**src/rtl/beea_modinv_pkg.sv**
```systemverilog
// Shared ALU definitions for the binary extended Euclidean modular-inverse engine.
package beea_modinv_pkg;

  localparam int DEFAULT_W = 32;

  typedef enum logic [2:0] {
    IDLE    = 3'd0,
    CHECK   = 3'd1,
    HALVE_U = 3'd2,
    HALVE_V = 3'd3,
    SUB     = 3'd4,
    FINISH  = 3'd5
  } state_t;

endpackage

```
**src/rtl/beea_halve.sv**
```systemverilog
// Halving step: x shifted right, y halved modulo odd p (adds p first when y is odd).
module beea_halve
  import beea_modinv_pkg::*;
#(
  parameter int W = DEFAULT_W
) (
  input  logic [W-1:0] x,
  input  logic [W-1:0] y,
  input  logic [W-1:0] p,
  output logic [W-1:0] x_half,
  output logic [W-1:0] y_half
);

  logic [W:0] sum;

  // Extra bit keeps the carry of y+p so the halved value stays exact.
  assign sum    = {1'b0, y} + {1'b0, p};
  assign x_half = x >> 1;
  assign y_half = y[0] ? W'(sum >> 1) : (y >> 1);

endmodule

```
**src/rtl/beea_modinv.sv**
```systemverilog
// Modular inverse k^-1 mod p via binary extended Euclid; start/done handshake, err on bad operands.
module beea_modinv
  import beea_modinv_pkg::*;
#(
  parameter int W = DEFAULT_W
) (
  input  logic         clk,
  input  logic         rst,
  input  logic         start,
  input  logic [W-1:0] k,
  input  logic [W-1:0] p,
  output logic         busy,
  output logic         done,
  output logic [W-1:0] result,
  output logic         err
);

  state_t       state_reg;
  logic [W-1:0] u_reg;
  logic [W-1:0] v_reg;
  logic [W-1:0] a_reg;
  logic [W-1:0] c_reg;
  logic [W-1:0] p_reg;
  logic         force_err_reg;
  logic         done_reg;
  logic [W-1:0] result_reg;
  logic         err_reg;

  logic [W-1:0] u_half;
  logic [W-1:0] a_half;
  logic [W-1:0] v_half;
  logic [W-1:0] c_half;

  logic         invalid;
  logic         u_ge_v;
  logic [W-1:0] u_diff;
  logic [W-1:0] v_diff;
  logic [W-1:0] a_sub;
  logic [W-1:0] c_sub;

  beea_halve #(.W(W)) halve_ua (
    .x      (u_reg),
    .y      (a_reg),
    .p      (p_reg),
    .x_half (u_half),
    .y_half (a_half)
  );

  beea_halve #(.W(W)) halve_vc (
    .x      (v_reg),
    .y      (c_reg),
    .p      (p_reg),
    .x_half (v_half),
    .y_half (c_half)
  );

  // u still holds k while in CHECK.
  assign invalid = !p_reg[0] || (p_reg < W'(3)) || (u_reg == '0) || (u_reg >= p_reg);

  // a and c live in [0,p_r), so one conditional add of p_r restores the range.
  assign u_ge_v = u_reg >= v_reg;
  assign u_diff = u_reg - v_reg;
  assign v_diff = v_reg - u_reg;
  assign a_sub  = (a_reg >= c_reg) ? (a_reg - c_reg) : (a_reg - c_reg + p_reg);
  assign c_sub  = (c_reg >= a_reg) ? (c_reg - a_reg) : (c_reg - a_reg + p_reg);

  always_ff @(posedge clk or posedge rst) begin
    if (rst) begin
      state_reg     <= IDLE;
      u_reg         <= '0;
      v_reg         <= '0;
      a_reg         <= '0;
      c_reg         <= '0;
      p_reg         <= '0;
      force_err_reg <= 1'b0;
      done_reg      <= 1'b0;
      result_reg    <= '0;
      err_reg       <= 1'b0;
    end else begin
      done_reg <= 1'b0;
      case (state_reg)
        IDLE: begin
          if (start) begin
            u_reg         <= k;
            v_reg         <= p;
            a_reg         <= W'(1);
            c_reg         <= '0;
            p_reg         <= p;
            force_err_reg <= 1'b0;
            state_reg     <= CHECK;
          end
        end
        CHECK: begin
          if (invalid) begin
            force_err_reg <= 1'b1;
            state_reg     <= FINISH;
          end else begin
            state_reg <= HALVE_U;
          end
        end
        HALVE_U: begin
          if (!u_reg[0]) begin
            u_reg <= u_half;
            a_reg <= a_half;
          end else begin
            state_reg <= HALVE_V;
          end
        end
        HALVE_V: begin
          if (!v_reg[0]) begin
            v_reg <= v_half;
            c_reg <= c_half;
          end else begin
            state_reg <= SUB;
          end
        end
        SUB: begin
          if (u_ge_v) begin
            u_reg     <= u_diff;
            a_reg     <= a_sub;
            state_reg <= (u_diff == '0) ? FINISH : HALVE_U;
          end else begin
            v_reg     <= v_diff;
            c_reg     <= c_sub;
            state_reg <= HALVE_U;
          end
        end
        FINISH: begin
          done_reg <= 1'b1;
          if ((v_reg == W'(1)) && !force_err_reg) begin
            result_reg <= c_reg;
            err_reg    <= 1'b0;
          end else begin
            result_reg <= '0;
            err_reg    <= 1'b1;
          end
          state_reg <= IDLE;
        end
        default: state_reg <= IDLE;
      endcase
    end
  end

  assign busy   = state_reg != IDLE;
  assign done   = done_reg;
  assign result = result_reg;
  assign err    = err_reg;

endmodule

```
**config.mk**
```make
export PLATFORM = ihp-sg13g2
export DESIGN_NAME = beea_modinv
export DESIGN_NICKNAME = d
export VERILOG_FILES = /design/src/rtl/beea_modinv_pkg.sv /design/src/rtl/beea_halve.sv /design/src/rtl/beea_modinv.sv
export SDC_FILE = /design/constraint.sdc
export NUM_CORES = 1
export LEC_CHECK = 0
export ABC_CLOCK_PERIOD_IN_PS = 6000
export BUFFER_PORTS_ARGS = -buffer_cell sg13g2_buf_4
export CORE_MARGIN = 20
export CORE_UTILIZATION = 55
export DETAILED_ROUTE_END_ITERATION = 12
export GPL_TIMING_DRIVEN = 0
export PLACE_DENSITY_LB_ADDON = 0.05
export SLEW_MARGIN = 20
export SYNTH_ARGS = -nofsm -noshare
export SYNTH_HDL_FRONTEND = slang
export SYNTH_SLANG_ARGS = --single-unit
export TNS_END_PERCENT = 10
```
**constraint.sdc**
```tcl
create_clock -name clk -period 6 [get_ports clk]
set_input_delay 1.2 -clock clk [delete_from_list [all_inputs] [get_ports clk]]
set_output_delay 1.2 -clock clk [all_outputs]
set_load 0.05 [all_outputs]
```
==> results_dict.tcl, run 1 <==
set metrics [dict create \
    worst_setup_path_end_kind "flop" \
    clock_skew_ns 0.0154 \
    num_vias 29500 \
    hpwl_um 119000 \
    ys_types 38 \
    core_area_um2 75600 \
    relSlewSlack 0.780 \
    tightestPinTransition_ns 0.551 \
    grt_antenna_before_repair 0 \
    rows 72 \
    netlist.top_cell.by_area "dfrbpq_1" \
    run_status "finished, violations left" \
    critPathMostFrequentCell "o21ai_1" \
    cp_max_fo 8 \
    slowest_stage "buf_1" \
    start_util 0.564 \
    max_stage_delay_ns 0.33 \
    layout.nets 4096 \
    rsz0062_at_grt "no" \
    cp-start-kind "flop" \
    synth_most_common_cell "nand2_1" \
    cp.required_ns 6.17 \
    track_usage 0.181 \
    synth_flop_cell "dfrbpq_1" \
    cts_setup_buffers 0 \
    die-area_um2 101000 \
    syn_nets 3673 \
    yosysWarnings 1 \
    cts.sinks 198 \
    violations "fanout limit" \
    r2r_setup_slack_ns 0.87 \
    die_h_um 318 \
    ys_ff_latch 198 \
    crit_buf_inv 11 \
    via_per_inst 7.32 \
    ctsResizeCount 0 \
    die_w_um 318 \
    htree_levels 5 \
    first_iter_violations 3324 \
    timing_hold_violations_final 0 \
    grt_pass1_vias 26800 \
    syn_inst 3606 \
    wl_per_cell_um 35.8 \
    seq_area_frac_synth 0.227 \
    drc 0 \
    num_io_pins 102 \
    maxCapViolations 0 \
    crit_family "compound AO/OA/AOI/OAI gates" \
    drive_gt1_frac 0.0739 \
    antenna_left 0 \
    n_tap_cell 0 \
    synthToLayoutAreaGrowth_pct 13.3 \
    layout_min_cycle_time_ns 5.13 \
    drv_fanout 2 \
    io_buffers 101 \
    cts_made_buffers 49 \
    grt_max_degree 17 \
    min_period_over_period 0.854 \
    clk_latency_ns 0.32 \
    synth_area_per_cell_um2 11.8 \
    ctsLongestPathBuffers 3 \
    yosys-top-cells-area "dfrbpq_1, xnor2_1, o21ai_1" \
    drv_slew 0 \
    clk_pin_slew_ns 0.02 \
    netlist.area_leader.share 0.227 \
    utilization 0.639 \
    hold_path.class "reg -> reg" \
    grt-ovfl-total 0 \
    max_freq_mhz 195 \
    routabilityCongestion 0.534 \
    syn-cell-area_um2 42700 \
    setup_viol 0 \
    grt_pass1_wl_um 208000 \
    cts_tree "built" \
    yosys-top-cells-count "nand2_1, o21ai_1, xnor2_1, buf_1, nor2_1" \
    critPathArrivalTime_ns 5.30 \
    critPathKind "reg -> reg" \
    cts_root_buf "buf_16" \
    postCtsHoldBufs 0 \
    drtPass1Iterations 5 \
    wl_um 144000 \
]
path summary, 6_finish.rpt:
check | from | to | depth (start not counted)
worst max-delay path | v_reg[0] | c_reg[17] | 30
worst min-delay path | err | err | 2
worst max register to register | v_reg[0] | c_reg[17] | 30
worst min register to register | err | err | 2
max in group asynchronous | rst | v_reg[10] | 7
min in group asynchronous | rst | result[8] | 4
final cells by class:
type                       instances  area (µm²)
fill                            4153       27300
clock buffer                      49        2220
multi-input combinational       2797       28100
antenna                            1        5.44
buffer                           438        3870
timing repair buffer             372        3430
sequential                       198        9700
inverter                         173         947
clock inverter                     6        32.7
per-layer routing:
metal,track usage,vias to the layer above,wire (µm)
Metal5,0.00130,-,1050
Metal4,0.0517,113,23100
Metal3,0.281,2530,62000
Metal2,0.407,13500,58300
Metal1,-,13300,-
tightest hold or removal path, delay by kind of cell, from the launching register on:
family          cells  cell delay (ns)
compound gates      1             0.05
flops               1             0.18
buf+inv             1             0.03
layout by cell type (no fill, tap or decap), types with 19 or more instances in the layout:
master	synthesis	final
a221oi_1	122	122
o21ai_1	386	386
a21o_1	67	67
nor2_1	258	258
nor3_1	127	127
a22oi_1	127	127
a21oi_1	247	247
buf_16	0	49
xnor2_1	316	316
or2_1	56	56
inv_1	170	176
buf_2	68	68
xor2_1	61	61
nand3b_1	21	21
nand2b_1	80	80
dfrbpq_1	198	198
buf_1	312	583
nor2b_1	88	88
and3_1	26	26
nand3_1	127	127
nand2_1	425	425
nand4_1	59	59
buf_4	42	143
and2_1	67	67
or3_1	19	19
nor4_1	62	62
stage by stage:
step	instances	hold slack (ns)	TNS, ns	setup slack (ns)	instance area, µm²
after floorplan	3606	0.270	0	1.23	42700
after global placement	3707	0.286	-104.18	-0.641	44100
after detailed placement	3978	0.297	0	1.05	46100
after CTS	4033	0.304	0	0.973	48300
after global routing	4033	0.327	0	0.579	48300
final	4034	0.299	0	0.873	48400
kinds of logic (layout without fill, tap and decap cells):
family	Yosys count	count (layout)	synth area share
AOI/OAI and AO/OA	955	955	0.230
xor gates and xnor gates	377	377	0.128
buffers and inverters	611	1038	0.113
DFF	198	198	0.227
muxes	16	16	0.00681
other	0	1	0
and+or+nand+nor	1449	1449	0.294
Power of run 1 is left out: the tool's default activity adds up to more than one toggle a clock period on the data nets, which glitch-free logic cannot reach.
==> inputs of run 2 (changes only) <==
--- a/config.mk
+++ b/config.mk
@@ -8,7 +8,7 @@
 export ABC_CLOCK_PERIOD_IN_PS = 6000
 export BUFFER_PORTS_ARGS = -buffer_cell sg13g2_buf_4
 export CORE_MARGIN = 20
-export CORE_UTILIZATION = 55
+export CORE_UTILIZATION = 40
 export DETAILED_ROUTE_END_ITERATION = 12
 export GPL_TIMING_DRIVEN = 0
 export PLACE_DENSITY_LB_ADDON = 0.05
==> run 2 against run 1 <==
  * The flow still finishes with violations (fanout limit)
  * Global-route usage fell by 3.1 points
  * Clock skew is 0.0017 ns lower
  * Cell count about the same
  * Worst setup slack worse by 0.24 ns
  * Register-to-register slack lost 0.24 ns
  * Wire length is 8.9% higher
  * Final area is essentially flat
  * Count of clock-buffer cells in the layout unchanged
  * Sequential share of layout area barely moved
  * Sequential cell count is the same
  * Critical path type unchanged
  * Highest routed layer unchanged
==> results_dict.tcl, run 2 (synthesis results as in run 1) <==
set metrics [dict create \
    utilization 0.461 \
    first_iter_violations 2231 \
    io_buffers 101 \
    wl_per_cell_um 39.0 \
    cts_tree "built" \
    max_freq_mhz 186 \
    critPathMostFrequentCell "o21ai_1" \
    r2r_setup_slack_ns 0.63 \
    maxCapViolations 0 \
    start_util 0.407 \
    hold_path.class "reg -> reg" \
    n_tap_cell 0 \
    num-fill-cells 6704 \
    rsz0062_at_grt "no" \
    die_h_um 367 \
    rows 85 \
    drtPass1Iterations 5 \
    layout_min_cycle_time_ns 5.37 \
    postCtsHoldBufs 0 \
    antenna_left 0 \
    ctsLongestPathBuffers 3 \
    wl_um 157000 \
    grt_pass1_wl_um 221000 \
    run_status "finished, violations left" \
    max_stage_delay_ns 0.40 \
    clk_latency_ns 0.32 \
    cts_setup_buffers 0 \
    holdPathEnd "err" \
    drv_slew 0 \
    cts_root_buf "buf_16" \
    htree_levels 5 \
    clock_skew_ns 0.0137 \
    critPathArrivalTime_ns 5.52 \
    slowest_stage "buf_1" \
    drv_fanout 1 \
    tightestPinTransition_ns 0.559 \
    grt_pass1_vias 26600 \
    rr_worst_depth 29 \
    num_io_pins 102 \
    min_from "err" \
    setup_viol 0 \
    num_vias 28700 \
    grt_antenna_before_repair 0 \
    final_cell_mix "buf_1, nand2_1, o21ai_1" \
    layout.nets 4094 \
    clk_pin_slew_ns 0.03 \
    drive_gt1_frac 0.0739 \
    cp.required_ns 6.15 \
    synthToLayoutAreaGrowth_pct 13.3 \
    min_path_cells 2 \
    r2r-start "u_reg[0]" \
    layout_commonest_cell "buf_1" \
    ctsResizeCount 0 \
    track_usage 0.150 \
    timing_hold_violations_final 0 \
    worst_setup_path_end_kind "flop" \
    critPathKind "reg -> reg" \
    core_area_um2 105000 \
    die_w_um 367 \
    violations "fanout limit" \
    r2r_end "c_reg[15]" \
    place_inst 3976 \
    drc 0 \
    cp-start-kind "flop" \
    cp_max_fo 8 \
    die-area_um2 134000 \
    routabilityCongestion 0.546 \
    grt-ovfl-total 0 \
    via_per_inst 7.11 \
    grt_max_degree 17 \
    min_period_over_period 0.895 \
    cts_made_buffers 49 \
    finalNonFillerCells 4032 \
    cts.sinks 198 \
    relSlewSlack 0.777 \
    hpwl_um 131000 \
]
## run 2: area by class of cell
class,instances,area [µm²],area share
Clock inverter,6,32.7,0.000676
Buffer,438,3870,0.0800
Multi-Input combinational cell,2797,28100,0.582
Timing Repair Buffer,370,3420,0.0707
Sequential cell,198,9700,0.201
Clock buffer,49,2220,0.0460
Antenna cell,1,5.44,0.000113
Inverter,173,947,0.0196
## run 2: through the flow
step / area [µm²] / hold WS (ns) / setup TNS [ns] / setup WS, ns
6_report: 48300 / 0.304 / 0 / 0.632
5_1_grt: 48300 / 0.324 / 0 / 0.202
2_1_floorplan: 42700 / 0.270 / 0 / 1.23
3_3_place_gp: 44100 / 0.285 / -164.70 / -1.01
4_1_cts: 48300 / 0.310 / 0 / 0.716
3_5_place_dp: 46100 / 0.301 / 0 / 0.725
## run 2: layer usage
layer	global-route usage	vias to the layer above	wire length, µm
Metal5	0.00191	-	894
Metal2	0.350	13600	71000
Metal4	0.0197	55	15600
Metal1	-	13400	-
Metal3	0.241	1674	69900
## run 2: worst max-delay path by stage
stage / depth (start not counted) / from / end
2_1_floorplan: 1 / rst / a_reg[0]
3_3_place_gp: 2 / rst / result[22]
3_5_place_dp: 30 / v_reg[0] / a_reg[7]
4_1_cts: 30 / v_reg[0] / a_reg[7]
5_1_grt: 30 / v_reg[0] / a_reg[5]
6_report: 29 / u_reg[0] / c_reg[15]
## run 2: worst max-delay path, delay by kind of cell (launching register included)
kind	cells	cell delay [ns]
buffers and inverters	10	2.09
AOI/OAI and AO/OA	13	2.06
and+or+nand+nor	6	0.89
DFF	1	0.17
Power of run 2 is left out for the same reason.
==> inputs of run 3 (changes only) <==
--- a/config.mk
+++ b/config.mk
@@ -5,13 +5,14 @@
 export SDC_FILE = /design/constraint.sdc
 export NUM_CORES = 1
 export LEC_CHECK = 0
-export ABC_CLOCK_PERIOD_IN_PS = 6000
+export ABC_CLOCK_PERIOD_IN_PS = 4850
 export BUFFER_PORTS_ARGS = -buffer_cell sg13g2_buf_4
 export CORE_MARGIN = 20
 export CORE_UTILIZATION = 40
 export DETAILED_ROUTE_END_ITERATION = 12
 export GPL_TIMING_DRIVEN = 0
 export PLACE_DENSITY_LB_ADDON = 0.05
+export REMOVE_ABC_BUFFERS = 1
 export SLEW_MARGIN = 20
 export SYNTH_ARGS = -nofsm -noshare
 export SYNTH_HDL_FRONTEND = slang
==> constraint.sdc (replaced) <==
create_clock -name clk -period 4.85 [get_ports clk]
set_input_delay 0.97 -clock clk [delete_from_list [all_inputs] [get_ports clk]]
set_output_delay 0.97 -clock clk [all_outputs]
set_load 0.05 [all_outputs]
==> run 3 against run 2 <==
  * Cell count decreased by 6.9%
  * Sequential cell count unchanged
  * Largest cell class unchanged
  * Final area fell by 5.3%
  * Non-clock buffer count down 279
  * Utilization shrank 2.4 points
  * The flow still finishes with violations (fanout limit)
  * Critical path type unchanged
  * Maximum frequency increased by 18%
==> results_dict.tcl, run 3 (synthesis results as in run 1) <==
set metrics [dict create \
    rsz0062_at_grt "no" \
    track_usage 0.126 \
    num_vias 26400 \
    postCtsHoldBufs 0 \
    ctsLongestPathBuffers 3 \
    critPathMostFrequentCell "o21ai_1" \
    critPathKind "reg -> reg" \
    die-area_um2 134000 \
    tightestPinTransition_ns 0.641 \
    synthToLayoutAreaGrowth_pct 7.34 \
    cp.required_ns 5.05 \
    htree_levels 5 \
    routabilityCongestion 0.490 \
    first_iter_violations 1888 \
    grt_antenna_before_repair 1 \
    grt-ovfl-total 0 \
    rows 85 \
    max_stage_delay_ns 0.30 \
    antenna_left 0 \
    drv_fanout 1 \
    core_area_um2 105000 \
    wl_per_cell_um 35.4 \
    timing_hold_violations_final 0 \
    n_tap_cell 0 \
    layout_commonest_cell "nand2_1" \
    wl_um 133000 \
    grt_max_degree 17 \
    utilization 0.437 \
    worst_setup_path_end_kind "flop" \
    cp_max_fo 8 \
    wl_metal4_um 7320 \
    start_util 0.407 \
    layout_min_cycle_time_ns 4.54 \
    die_h_um 367 \
    slowest_stage "buf_1" \
    num_antenna_cells 0 \
    cts_tree "built" \
    drv_slew 0 \
    grt_pass1_vias 24800 \
    maxCapViolations 0 \
    drive_gt1_frac 0.0576 \
    cp-start-kind "flop" \
    final_cell_mix "nand2_1, buf_1, o21ai_1" \
    via_per_inst 7.03 \
    cts_root_buf "buf_16" \
    clk_latency_ns 0.32 \
    wl_metal3_um 63300 \
    io_buffers 101 \
    drtPass1Iterations 5 \
    hpwl_um 108000 \
    clock_skew_ns 0.0116 \
    cts_made_buffers 49 \
    relSlewSlack 0.744 \
    cts.sinks 198 \
    min_period_over_period 0.936 \
    drc 0 \
    metal2_length_um 62100 \
    clk_pin_slew_ns 0.02 \
    violations "fanout limit" \
    die_w_um 367 \
    setup_viol 0 \
    num_io_pins 102 \
    run_status "finished, violations left" \
    hold_path.class "reg -> reg" \
    grt_pass1_wl_um 192000 \
    critPathArrivalTime_ns 4.74 \
    layout.nets 3815 \
    max_freq_mhz 220 \
]
==> run 3: cell types whose count changed in the layout (fill, tap and decap cells not counted), sizes merged <==
cell | before | now
antennanp | 1 | 0
buf | 857 | 578
==> run 3: final timing paths <==
path / start / end / slack (ns) / depth (start not counted)
max in group asynchronous: rst / result[1] / 2.67 / 7
worst min register to register: err / err / 0.29 / 2
min in group asynchronous: rst / result[29] / 1.32 / 4
worst max register to register: c_reg[0] / a_reg[30] / 0.31 / 28
worst max-delay path: c_reg[0] / a_reg[30] / 0.31 / 28
worst min-delay path: err / err / 0.29 / 2
==> run 3: final cells by class <==
class	instances	area, µm²
Clock buffer	49	2220
Clock inverter	6	32.7
Fill cell	6753	59100
Inverter	173	947
Multi-Input combinational cell	2797	28200
Sequential cell	198	9700
Timing Repair Buffer	529	4690
==> run 3: critical path: cells and delay by family (launching register included) <==
family	cells	cell delay, ns
XOR/XNOR	1	0.21
buffers and inverters	7	1.25
flip-flops	1	0.17
multiplexers	1	0.20
AO/OA/AOI/OAI	11	1.50
AND/OR/NAND/NOR	8	1.06
==> run 3: per-layer routing <==
layer   track usage  part of all wire  vias up
Metal2        0.290              0.47    12500
Metal5            0            0.0011        -
Metal1            -                 -    12700
Metal4      0.00387             0.055       13
Metal3        0.218              0.48     1120
==> run 3: timing repair <==
item,CTS,global route
pin swaps,10,15
gates resized for setup,4,26
setup endpoints to repair,56,82
cloned,0,0
setup buffers,17,23
==> run 3: per-stage QoR <==
step | worst slack [ns] | area, µm² | setup TNS (ns) | hold WS (ns) | cells
2_1_floorplan | -1.94 | 38800 | -183.38 | 0.270 | 3168
3_3_place_gp | -6.24 | 40300 | -1122.68 | 0.284 | 3269
3_5_place_dp | -0.764 | 43100 | -11.12 | 0.290 | 3657
4_1_cts | -0.0590 | 45500 | -0.0962 | 0.298 | 3729
5_1_grt | 0.0144 | 45800 | 0 | 0.304 | 3752
6_report | 0.313 | 45800 | 0 | 0.293 | 3752
Power of run 3 is left out for the same reason.
